--- src/rtl/input_conditioner.sv ---
// Multi-channel input front end: per-channel synchronizer chain, counter debouncer,
// and registered single-cycle rise/fall strobes on each accepted level change.
module input_conditioner #(
    parameter int CHANNELS        = 4,
    parameter int SYNC_STAGES     = 3,
    parameter int DEBOUNCE_CYCLES = 8
) (
    input  logic                clk,
    input  logic                rst,
    input  logic                tick,
    input  logic [CHANNELS-1:0] din,
    output logic [CHANNELS-1:0] level,
    output logic [CHANNELS-1:0] rise,
    output logic [CHANNELS-1:0] fall
);

    localparam int              CNT_W   = $clog2(DEBOUNCE_CYCLES + 1);
    localparam logic [CNT_W-1:0] CNT_MAX = CNT_W'(DEBOUNCE_CYCLES - 1);

    logic [CHANNELS-1:0] sync_p0 [SYNC_STAGES];
    logic [CHANNELS-1:0] s;
    logic [CNT_W-1:0]    cnt [CHANNELS];

    // Stage: synchronizer chain, all channels side by side
    always_ff @(posedge clk) begin
        if (!rst) begin
            for (int k = 0; k < SYNC_STAGES; k++) begin
                sync_p0[k] <= '0;
            end
        end else begin
            sync_p0[0] <= din;
            for (int k = 1; k < SYNC_STAGES; k++) begin
                sync_p0[k] <= sync_p0[k-1];
            end
        end
    end

    assign s = sync_p0[SYNC_STAGES-1];

    // Stage: debounce counter, accepted level and strobes
    always_ff @(posedge clk) begin
        if (!rst) begin
            level <= '0;
            rise  <= '0;
            fall  <= '0;
            for (int i = 0; i < CHANNELS; i++) begin
                cnt[i] <= '0;
            end
        end else begin
            rise <= '0;
            fall <= '0;
            for (int i = 0; i < CHANNELS; i++) begin
                if (s[i] == level[i]) begin
                    cnt[i] <= '0;
                end else if (tick) begin
                    if (cnt[i] == CNT_MAX) begin
                        // Mismatch persisted for the full window: accept it
                        level[i] <= s[i];
                        rise[i]  <= s[i];
                        fall[i]  <= ~s[i];
                        cnt[i]   <= '0;
                    end else begin
                        cnt[i] <= cnt[i] + 1'b1;
                    end
                end
            end
        end
    end

endmodule

--- config.mk ---
export PLATFORM = ihp-sg13g2
export DESIGN_NAME = input_conditioner
export DESIGN_NICKNAME = d
export VERILOG_FILES = /design/src/rtl/input_conditioner.sv
export SDC_FILE = /design/constraint.sdc
export NUM_CORES = 1
export LEC_CHECK = 0
export BUFFER_PORTS_ARGS = -buffer_cell sg13g2_buf_2
export CAP_MARGIN = 20
export CORE_UTILIZATION = 35
export CTS_BUF_LIST = sg13g2_buf_4 sg13g2_buf_8
export DETAILED_ROUTE_END_ITERATION = 8
export PLACE_DENSITY = 0.59
export SYNTH_ARGS = -nofsm -noshare
export SYNTH_HDL_FRONTEND = slang
export SYNTH_SLANG_ARGS = --single-unit
--- constraint.sdc ---
create_clock -name clk -period 1 [get_ports clk]
set_input_delay 0.2 -clock clk [delete_from_list [all_inputs] [get_ports clk]]
set_output_delay 0.2 -clock clk [all_outputs]
set_load 0.005 [all_outputs]
; ---- Word-level counts from Yosys, hierarchy flattened
; Memories as Yosys holds them, arrays and structs flattened.
; Cells that the tools add are included.
[word_totals]
output_inout_bits = 12
word_cells = 132
inputBits = 7
mem_bits_rw = 28
ff_bits = 12
memories = 2
[mem_list]
columns = memory, depth, width, read_ports, rd_clocked_by_memory_dff, write_ports, line_no
row1 = cnt, 4, 4, 4, 0, 4, 22  ; logic [CNT_W-1:0] cnt [CHANNELS];
row2 = sync_p0, 3, 4, 3, 0, 3, 20  ; logic [CHANNELS-1:0] sync_p0 [SYNC_STAGES];
[classes]
n_bitwise = 29
add_sub_neg = 4
mux = 69
n_reduce_logical = 8
eq_ne = 8
[ops]
columns = op, count
row1 = $mux W4, 15
row2 = $mux W1, 54
row3 = $add A4 B1 Y4 const B, 4
row4 = $eq A4 B3 Y1 const B, 4
row5 = $reduce_or A4 Y1, 4
row6 = $or A1 B1 Y1, 15
row7 = $not A1 Y1, 14
row8 = $reduce_and A3 Y1, 4
row9 = $eq A1 B1 Y1, 4

; ---- Depth between registers and ports, before layout
; Gate-level depths: netlist (run 1).
[depth]
ltp_word = 8
ltp_mapped = 4
depth_no_buf = 3

; ---- Worst setup path before layout (run 1)
; OpenSTA, ideal clock, no wires.
[synth_timing]
path_kind = register to register
startpoint = memory cnt[0][0] (netlist bit)
endpoint = register level[0]
path_slack_ns = 0.274
synth_period_minus_slack_ns = 0.726
setup_ns = 0.122
required_time_ns = 0.878
stages_incl_launch_ff = 4
arrival_time_ns = 0.605
path_cell_list = dfrbpq_1 nand4_1 nor2_2 mux2_1
[synth_lines]
columns = element, line_no
row1 = from (decl), 22
row2 = "to (signal, indexed assignment)", 58  ; level[i] <= s[i];
row3 = to (decl), 12  ; output logic [CHANNELS-1:0] level,

==> results by group, run 1 <==
Synthesis
  • Top-area cell type share of the netlist area: 66.0%
  • Syn Inst Count: 141
  • Synth Area per Inst: about 21 µm²
  • Synth cell types: 19
  • Synth Register Bits: 40
  • Seq/Total Area, Yosys: 66.0%
  • Top_reg_cell synth: dfrbpq_1
  • Top cells by area, synth: dfrbpq_1, and2_1, xor2_1, nor2_1, and4_1
  • Synth Cell Area: 2970 µm²
  • YS warnings: 2
  • Cell taking the most area after synthesis: dfrbpq_1
  • Most common cell in the netlist: dfrbpq_1
  • Post-synth top cells: dfrbpq_1, and2_1, nor2_1

STA
  • Period Utilization, post-route: between 80% and 90%
  • Max-fanout violation count: 0
  • Final Setup Violations: 0
  • Slew headroom: 92.3%
  • Worst Tran Pin Value: between 150 and 200 ps
  • Final WS setup: 191 ps
  • RSZ-0062 raised after global routing: false
  • Slew Limit Fails: 0
  • Worst Clk Skew: around 4.5 ps
  • Final hold violation count: 0
  • Tmin final: ~810 ps
  • Fmax: 1.24 GHz
  • Worst hold margin: approximately 130 ps
  • Post-route setup TNS: 0 ps

Routing
  • Final WL: 3660 µm
  • Via count: 995
  • WL/cell: 17.2 µm
  • Drt via density: 4.67
  • DRC Markers: 0
  • DRT iter0 DRCs: slightly below 60
  • Post-route ant nets: 0
  • DRT Pass-1 Iters: 4

Cells and area
  • Share of cells above drive strength 1: 13.6%
  • # fillers: approximately 480
  • Syn-to-layout area delta: 21.3%
  • Nets: between 200 and 250
  • Fin cells: ~210
  • Antenna diode count: 0

Run
  • MaxCap Viol Count: 0

Clock tree
  • CTS H-tree lvls: 3
  • Longest Clk Path Bufs: 2
  • Post-cts repair resize count: 0
  • CTS Hold Buffers Added: 0
  • Clk root buf: buf_4
  • Sink Count: 40
  • CTS tree: done
  • Num CTS Buffers: 9
  • Worst-path clk slew: about 40 ps
  • Clk Latency, worst-skew pair: 220 ps
  • Post-CTS setup buffer count: 0

Setup path
  • Critical path depth in cells: 3
  • CP bufs+invs: 0
  • Crit path max fanout: 4
  • Reg2Reg Depth: 3
  • Crit-path cells: nand4_1 > nor2_1 > mux2_1
  • CP startpoint kind: flip-flop
  • CP required: between 1000 and 1500 ps
  • Setup crit end kind: flip-flop
  • Crit-path max cell delay: between 200 and 250 ps
  • CP arrival: slightly above 900 ps
  • Slowest cell on crit path: dfrbpq_1
  • WS Path Type: flip-flop to flip-flop
  • Delay-heaviest family, CP: simple AND/OR/NAND/NOR gates

Floorplanning
  • Core Rows: 23
  • Floorplan Core Area: 7970 µm²
  • Die area: 16200 µm²
  • Die H: around 130 µm
  • Initial core utilization: 37.2%
  • # IOs: 19
  • Die X: 127 µm
  • Tapcell Cnt: 0

Min path
  • Worst Hold Class: input pin to flip-flop
  • Min-Delay Path Depth: 2

Power
  • Part of the power in the clock network: between 20% and 30%
  • Overall power: just under 0.003 W
  • Sequential Power Share: 74.9%
  • Psw: around 0.00038 W
  • Sw frac: 13.1%
  • P_int: between 0.002 and 0.003 W
  • Pwr Density: between 800 and 900 nW/µm²
  • Combinational Power Share: under 10%
  • Max IR drop VDD: between 0.003 and 0.004 V
  • Leakage: 286 nW

Placed design
  • Placed Instances: 204
  • Post-DP HPWL: roughly 2800 µm
  • Routability cong.: around 0.48
  • Place WS: approximately 60 ps
  • IO buf count: 18

Outcome
  • Run status: complete, no violations

GRT
  • Grt ovf: 0
  • Pin count of the biggest net entering global routing: 9
  • Initial antenna violation count: 0
  • Tot GR Track Use: under 10%
  • First-pass GRT wire length: around 6300 µm
  • Number of global-route vias before repair: approximately 1000
kinds of logic after synthesis:
family	Yosys count	share of synthesized area [%]
xor gates and xnor gates	16	7.82
buffers and inverters	10	2.20
DFF	40	66.0
muxes	4	2.44
other	1	0.244
and+or+nand+nor	70	21.3
metal layers:
metal | vias to the layer above | track usage, % | wire (µm)
Metal1 | 595 | - | -
Metal2 | 380 | 9.36 | 1900
Metal3 | 20 | 6.04 | 1680
Metal4 | 0 | 0.0294 | 82
Metal5 | - | 0 | 0
layout make-up:
cell class / count / area [µm²] / area share, %
sequential: 40 / 1960 / 54.4
tie: 40 / 290 / 8.06
multi-input combinational: 90 / 936 / 26.0
clock buffer: 9 / 131 / 3.63
inverter: 6 / 32.7 / 0.907
timing repair buffer: 28 / 252 / 7.00
placed cells by master (no fill, tap or decap), types with 4 or more instances in the layout:
cell type  count
mux2_1         4
buf_4          9
tiehi         40
xor2_1        12
nand2_1        8
nor2_1        15
nor3_1         6
xnor2_1        4
and2_1        20
buf_1          9
nand3_1        4
buf_2         18
inv_1          6
nand4_1        4
dfrbpq_1      40
and4_1         5
flip-flops by register name (all words and copies together) (netlist names):
name     count
level        4
sync_p0     12
fall         4
cnt         16
rise         4
power groups by stage:
stage	clock network, W	logic [W]	registers [W]
after detailed placement	0	0.0000688	0.00221
after CTS	0.000695	0.0000690	0.00219
after floorplan	0	0.0000459	0.00221
after global placement	0	0.0000681	0.00221
final	0.000664	0.0000700	0.00219
after global routing	0.000764	0.0000816	0.00218
worst paths after layout:
path,start,to,slack (ps)
worst max-delay path,cnt[2][0]$_SDFFCE_PN0P_,level[2]$_SDFFE_PN0P_,190
worst min-delay path,din[1],sync_p0[0][1]$_SDFF_PN0_,130
worst max register to register,cnt[2][0]$_SDFFCE_PN0P_,level[2]$_SDFFE_PN0P_,190
worst min register to register,sync_p0[0][2]$_SDFF_PN0_,sync_p0[0][6]$_SDFF_PN0_,260
stage by stage:
stage | cell area [µm²] | util (%)
after CTS | 3600 | 45.2
final | 3600 | 45.2
after global routing | 3600 | 45.2
after detailed placement | 3470 | 43.5
after floorplan | 3250 | -
after global placement | 3470 | 43.5
Power figures use the tool's default switching activity.
==> inputs of run 2 (changes only) <==
clock period = 0.8 ns   (was 1 ns; I/O delays follow)
==> results by group, run 2 (synthesis results as in run 1) <==
STA
  • RSZ-0062 raised after global routing: true
  • Slew Limit Fails: 0 (unchanged)
  • Post-route setup TNS: 0 ps (unchanged)
  • Final hold violation count: 0 (unchanged)
  • Tmin final: 774 ps (-35.5 ps)
  • Fmax: 1.29 GHz (+4.6%)
  • Final Setup Violations: 0 (unchanged)
  • Final WS setup: 26.1 ps (-165 ps)
  • Worst hold margin: 89.6 ps (-38.4 ps)
  • Worst Clk Skew: 2.48 ps (-2.02 ps)
  • Worst Tran Pin Value: 180 ps (-12.9 ps)
  • Max-fanout violation count: 0 (unchanged)
  • Slew headroom: 92.8% (+0.51 points)
  • Period Utilization, post-route: 96.7% (+16 points)

Outcome
  • Run status: complete, no violations

Clock tree
  • Sink Count: 40 (unchanged)
  • Longest Clk Path Bufs: 2 (unchanged)
  • CTS tree: done
  • Num CTS Buffers: 9 (unchanged)
  • Worst-path clk slew: 40 ps (about the same)
  • CTS H-tree lvls: 3 (unchanged)
  • Clk Latency, worst-skew pair: 220 ps (about the same)
  • CTS Hold Buffers Added: 0 (unchanged)
  • Clk root buf: buf_4

GRT
  • Grt ovf: 0 (unchanged)
  • First-pass GRT wire length: 6370 µm (+1.6%)
  • Pin count of the biggest net entering global routing: 9 (unchanged)
  • Number of global-route vias before repair: 1082 (+3.9%)
  • Tot GR Track Use: 3.80% (+0.038 points)
  • Initial antenna violation count: 0 (unchanged)

Min path
  • Hold Startpoint: din[1]
  • Min-Delay Path Depth: 2 (unchanged)
  • Hold EP: sync_p0[0][1]$_SDFF_PN0_
  • Worst Hold Class: input pin to flip-flop

Floorplanning
  • Die X: 127 µm (unchanged)
  • Tapcell Cnt: 0 (unchanged)
  • Die area: 16200 µm² (unchanged)
  • Die H: 127 µm (unchanged)
  • # IOs: 19 (unchanged)
  • Initial core utilization: 37.2% (unchanged)
  • Floorplan Core Area: 7970 µm² (unchanged)
  • Core Rows: 23 (unchanged)

Setup path
  • Crit path max fanout: 3 (-1)
  • Slowest cell on crit path: dfrbpq_1
  • Crit-path cells: nand4_1 > nor2_1 > mux2_1
  • CP startpoint kind: flip-flop
  • Crit-path max cell delay: 190 ps (-30 ps)
  • WS Path Type: flip-flop to flip-flop
  • Reg2reg start: cnt[1][1]$_SDFFCE_PN0P_
  • CP required: 910 ps (-200 ps)
  • Setup crit end kind: flip-flop
  • CP arrival: 880 ps (-40 ps)
  • Critical R2R Capture: level[1]$_SDFFE_PN0P_
  • Reg2Reg Depth: 3 (unchanged)
  • Internal reg-to-reg setup slack: 30 ps (-160 ps)

Routing
  • DRT iter0 DRCs: 34 (-42%)
  • DRT Pass-1 Iters: 4 (unchanged)
  • Post-route ant nets: 0 (unchanged)
  • WL/cell: 17.7 µm (+2.9%)
  • DRC Markers: 0 (unchanged)
  • Final WL: 3990 µm (+9.2%)
  • Drt via density: 4.56 (-2.4%)
  • Via count: 1030 (+3.5%)

Cells and area
  • Finished Cell Area: 3760 µm² (+4.4%)
  • Layout Utilization: 47.2% (+2.0 points)
  • Most common cell after layout, fill and taps aside: tiehi
  • Largest regs: cnt (16), sync_p0 (12)
  • Biggest register: cnt
  • Antenna diode count: 0 (unchanged)
  • Nets: 235 (+5.9%)
  • Syn-to-layout area delta: 26.7%
  • Share of cells above drive strength 1: 20.8% (+7.2 points)
  • Most frequent cells in the layout: tiehi, dfrbpq_1, buf_1, and2_1, buf_2
  • Max reg flops: 16 (unchanged)

Placed design
  • Place WS: -111 ps (-171 ps)
  • IO buf count: 18 (unchanged)
  • Post-DP HPWL: 3110 µm (+11%)
  • Routability cong.: 0.480 (about the same)
  • Placed Area: 3570 µm² (+2.7%)

Power
  • Leakage: 276 nW (-3.4%)
  • Pwr Density: 974 nW/µm² (+20%)
  • Max IR drop VDD: 0.00728 V (+85%)

Run
  • MaxCap Viol Count: 0 (unchanged)
[run 2: cell types whose count changed in the layout (fill, tap and decap cells not counted), sizes merged]
| cell | change |
|---|---|
| buf | +13 |
[run 2: how the worst max path moves through the flow]
| stage | from | endpoint | slack [ps] |
|---|---|---|---|
| after detailed placement | tick | level[0]$_SDFFE_PN0P_ | -110 |
| after global routing | cnt[3][0]$_SDFFCE_PN0P_ | level[3]$_SDFFE_PN0P_ | -50 |
| after floorplan | cnt[0][0]$_SDFFCE_PN0P_ | level[0]$_SDFFE_PN0P_ | 70 |
| after CTS | sync_p0[0][8]$_SDFF_PN0_ | cnt[0][2]$_SDFFCE_PN0P_ | 9 |
| final | cnt[1][1]$_SDFFCE_PN0P_ | level[1]$_SDFFE_PN0P_ | 30 |
| after global placement | tick | level[0]$_SDFFE_PN0P_ | -90 |
[run 2: per-stage QoR]
step / cells / power [W]
2_1_floorplan: 180 / 0.00282
3_3_place_gp: 218 / 0.00285
3_5_place_dp: 218 / 0.00285
4_1_cts: 224 / 0.00370
5_1_grt: 226 / 0.00380
6_report: 226 / 0.00366
[run 2: worst max-delay path, delay by kind of cell (launching register included)]
kind,cells,cell delay (ps)
muxes,1,170
DFF,1,190
and+or+nand+nor,2,290
[run 2: area by class of cell]
class,instances,area (µm²)
Multi-Input combinational cell,90,992
Tie cell,40,290
Inverter,6,32.7
Clock buffer,9,131
Timing Repair Buffer,41,339
Sequential cell,40,1970
Fill cell,480,4210
[run 2: power by group]
group,internal [W],switching (W)
sequential,0.00273,0.00000648
combinational,0.0000362,0.0000563
clock,0.000412,0.000421
total,0.00318,0.000483
[run 2: routing by layer]
| metal | GRT usage [%] | routed length [µm] | vias up |
|---|---|---|---|
| Metal5 | 0 | 0 | - |
| Metal4 | 0.0589 | 92 | 0 |
| Metal1 | - | - | 624 |
| Metal2 | 9.84 | 2220 | 391 |
| Metal3 | 5.79 | 1680 | 15 |
[run 2: timing repair]
| action | 4_1_cts | 5_1_grt |
|---|---|---|
| pin swaps | 0 | 6 |
| setup endpoints to repair | 3 | 16 |
| setup buffers | 0 | 2 |
| gates resized for setup | 0 | 17 |
==> inputs of run 3 (changes only) <==
CORE_UTILIZATION = 55   (was 35)
PLACE_DENSITY = 0.84   (was 0.59)
clock period = 0.9 ns   (was 0.8 ns; I/O delays follow)
==> results by group, run 3 (synthesis results as in run 1) <==
STA
  • Final Setup Violations: 0 (unchanged)
  • RSZ-0062 raised after global routing: false
  • Post-route setup TNS: 0 ps (unchanged)
  • Slew Limit Fails: 0 (unchanged)
  • Final WS setup: 86.2 ps (+60.1 ps)
  • Worst Clk Skew: 3.38 ps (+0.901 ps)
  • Worst Tran Pin Value: 166 ps (-14.5 ps)
  • Fmax: 1.23 GHz (-4.9%)
  • Max-fanout violation count: 0 (unchanged)
  • Slew headroom: 93.4% (+0.58 points)
  • Period Utilization, post-route: 90.4% (-6.3 points)
  • Final hold violation count: 0 (unchanged)
  • Tmin final: 814 ps (+39.9 ps)

Floorplanning
  • Tapcell Cnt: 0 (unchanged)
  • Initial core utilization: 56.6% (+19 points)
  • Die H: 108 µm (-15%)
  • Floorplan Core Area: 5240 µm² (-34%)
  • Core Rows: 19 (-17%)
  • # IOs: 19 (unchanged)
  • Die X: 108 µm (-15%)
  • Die area: 11800 µm² (-27%)

Cells and area
  • Share of cells above drive strength 1: 16.6% (-4.2 points)
  • Nets: 226 (-3.8%)
  • Max reg flops: 16 (unchanged)
  • Most frequent cells in the layout: dfrbpq_1, tiehi, and2_1, buf_2, nor2_1
  • Syn-to-layout area delta: 24.6%
  • Antenna diode count: 0 (unchanged)
  • Largest regs: cnt (16), sync_p0 (12)
  • Biggest register: cnt

Routing
  • Via count: 1044 (+1.4%)
  • Final WL: 3790 µm (-5.0%)
  • WL/cell: 17.5 µm (-1.1%)
  • DRT Pass-1 Iters: 4 (unchanged)
  • DRC Markers: 0 (unchanged)
  • DRT iter0 DRCs: 41 (+21%)
  • Drt via density: 4.81 (+5.6%)
  • Post-route ant nets: 0 (unchanged)
  • Metal4 routed WL: 78 µm (-15%)
  • Metal2 Wirelength: 2320 µm (+4.3%)
  • Metal3 Wirelength: 1400 µm (-17%)

Setup path
  • WS Path Type: flip-flop to flip-flop
  • Reg2Reg Depth: 3 (unchanged)
  • Reg2reg start: sync_p0[0][8]$_SDFF_PN0_
  • Internal reg-to-reg setup slack: 90 ps (+60 ps)
  • CP arrival: 900 ps (+20 ps)
  • CP startpoint kind: flip-flop
  • CP required: 990 ps (+80 ps)
  • Setup crit end kind: flip-flop
  • Crit path max fanout: 4 (+1)
  • Critical R2R Capture: fall[0]$_SDFF_PP0_

GRT
  • First-pass GRT wire length: 6290 µm (-1.4%)
  • Initial antenna violation count: 0 (unchanged)
  • Number of global-route vias before repair: 1031 (-4.7%)
  • Tot GR Track Use: 4.96% (+1.2 points)
  • Pin count of the biggest net entering global routing: 9 (unchanged)
  • Grt ovf: 0 (unchanged)

Clock tree
  • Clk Latency, worst-skew pair: 220 ps (about the same)
  • CTS H-tree lvls: 3 (unchanged)
  • CTS tree: done
  • Sink Count: 40 (unchanged)
  • CTS Hold Buffers Added: 0 (unchanged)
  • Longest Clk Path Bufs: 2 (unchanged)
  • Worst-path clk slew: 40 ps (about the same)
  • Num CTS Buffers: 9 (unchanged)
  • Clk root buf: buf_4

Min path
  • Hold Startpoint: din[2]
  • Min-Delay Path Depth: 2 (unchanged)
  • Worst Hold Class: input pin to flip-flop
  • Hold EP: sync_p0[0][2]$_SDFF_PN0_

Power
  • Overall power: 0.00325 W (-11%)
  • Pwr Density: 880 nW/µm² (-9.6%)
  • Max IR drop VDD: 0.0120 V (+65%)
  • Leakage: 117 nW (-58%)

Placed design
  • IO buf count: 18 (unchanged)
  • Routability cong.: 0.471 (-1.8%)
  • Post-DP HPWL: 2900 µm (-6.5%)
  • Place WS: -18.8 ps (+92.1 ps)

Run
  • MaxCap Viol Count: 0 (unchanged)

Outcome
  • Run status: complete, no violations
## run 3: worst max path at each step
stage | start | end | slack (ps) | depth (start not counted)
after global routing | sync_p0[0][8]$_SDFF_PN0_ | fall[0]$_SDFF_PP0_ | 30 | 3
after detailed placement | tick | fall[0]$_SDFF_PP0_ | -20 | 5
after global placement | tick | level[2]$_SDFFE_PN0P_ | 20 | 5
after CTS | sync_p0[0][8]$_SDFF_PN0_ | fall[0]$_SDFF_PP0_ | 40 | 3
final | sync_p0[0][8]$_SDFF_PN0_ | fall[0]$_SDFF_PP0_ | 90 | 3
after floorplan | cnt[0][0]$_SDFFCE_PN0P_ | level[0]$_SDFFE_PN0P_ | 170 | 3
## run 3: layer usage
layer   GRT usage [%]  share of wire, %
Metal4              0               2.1
Metal3           6.32                37
Metal2           14.7                61
Metal5              0                 0
## run 3: critical path, cell delays in order (launching register included)
cell      delay (ps)
dfrbpq_1         230
xor2_1           200
nand2_2          130
nor4_2           120
## run 3: final cells by class
| class | instances | area, µm² |
|---|---|---|
| sequential | 40 | 1960 |
| clock buffer | 9 | 131 |
| fill | 231 | 1540 |
| multi-input combinational | 90 | 951 |
| timing repair buffer | 32 | 334 |
| tie | 40 | 290 |
| inverter | 6 | 32.7 |
## run 3: power breakdown
group          total (W)  internal [W]  switching (W)
combinational  0.0000954     0.0000439      0.0000514
sequential       0.00243       0.00242     0.00000650
clock           0.000728      0.000366       0.000362
total            0.00325       0.00283       0.000420
## run 3: metrics by stage
stage          area, µm²  util, %  std cells  hold WS [ps]
2_1_floorplan       3250        -        180           249
5_1_grt             3700     70.6        217          84.2
6_report            3700     70.6        217           108
4_1_cts             3680     70.2        216          99.7
3_3_place_gp        3550     67.7        207           251
3_5_place_dp        3550     67.7        207           256
## run 3: timing repair
| action | in CTS | in global routing |
|---|---|---|
| resized for setup | 0 | 2 |
| setup buffers | 0 | 1 |
| setup endpoints to repair | 0 | 1 |
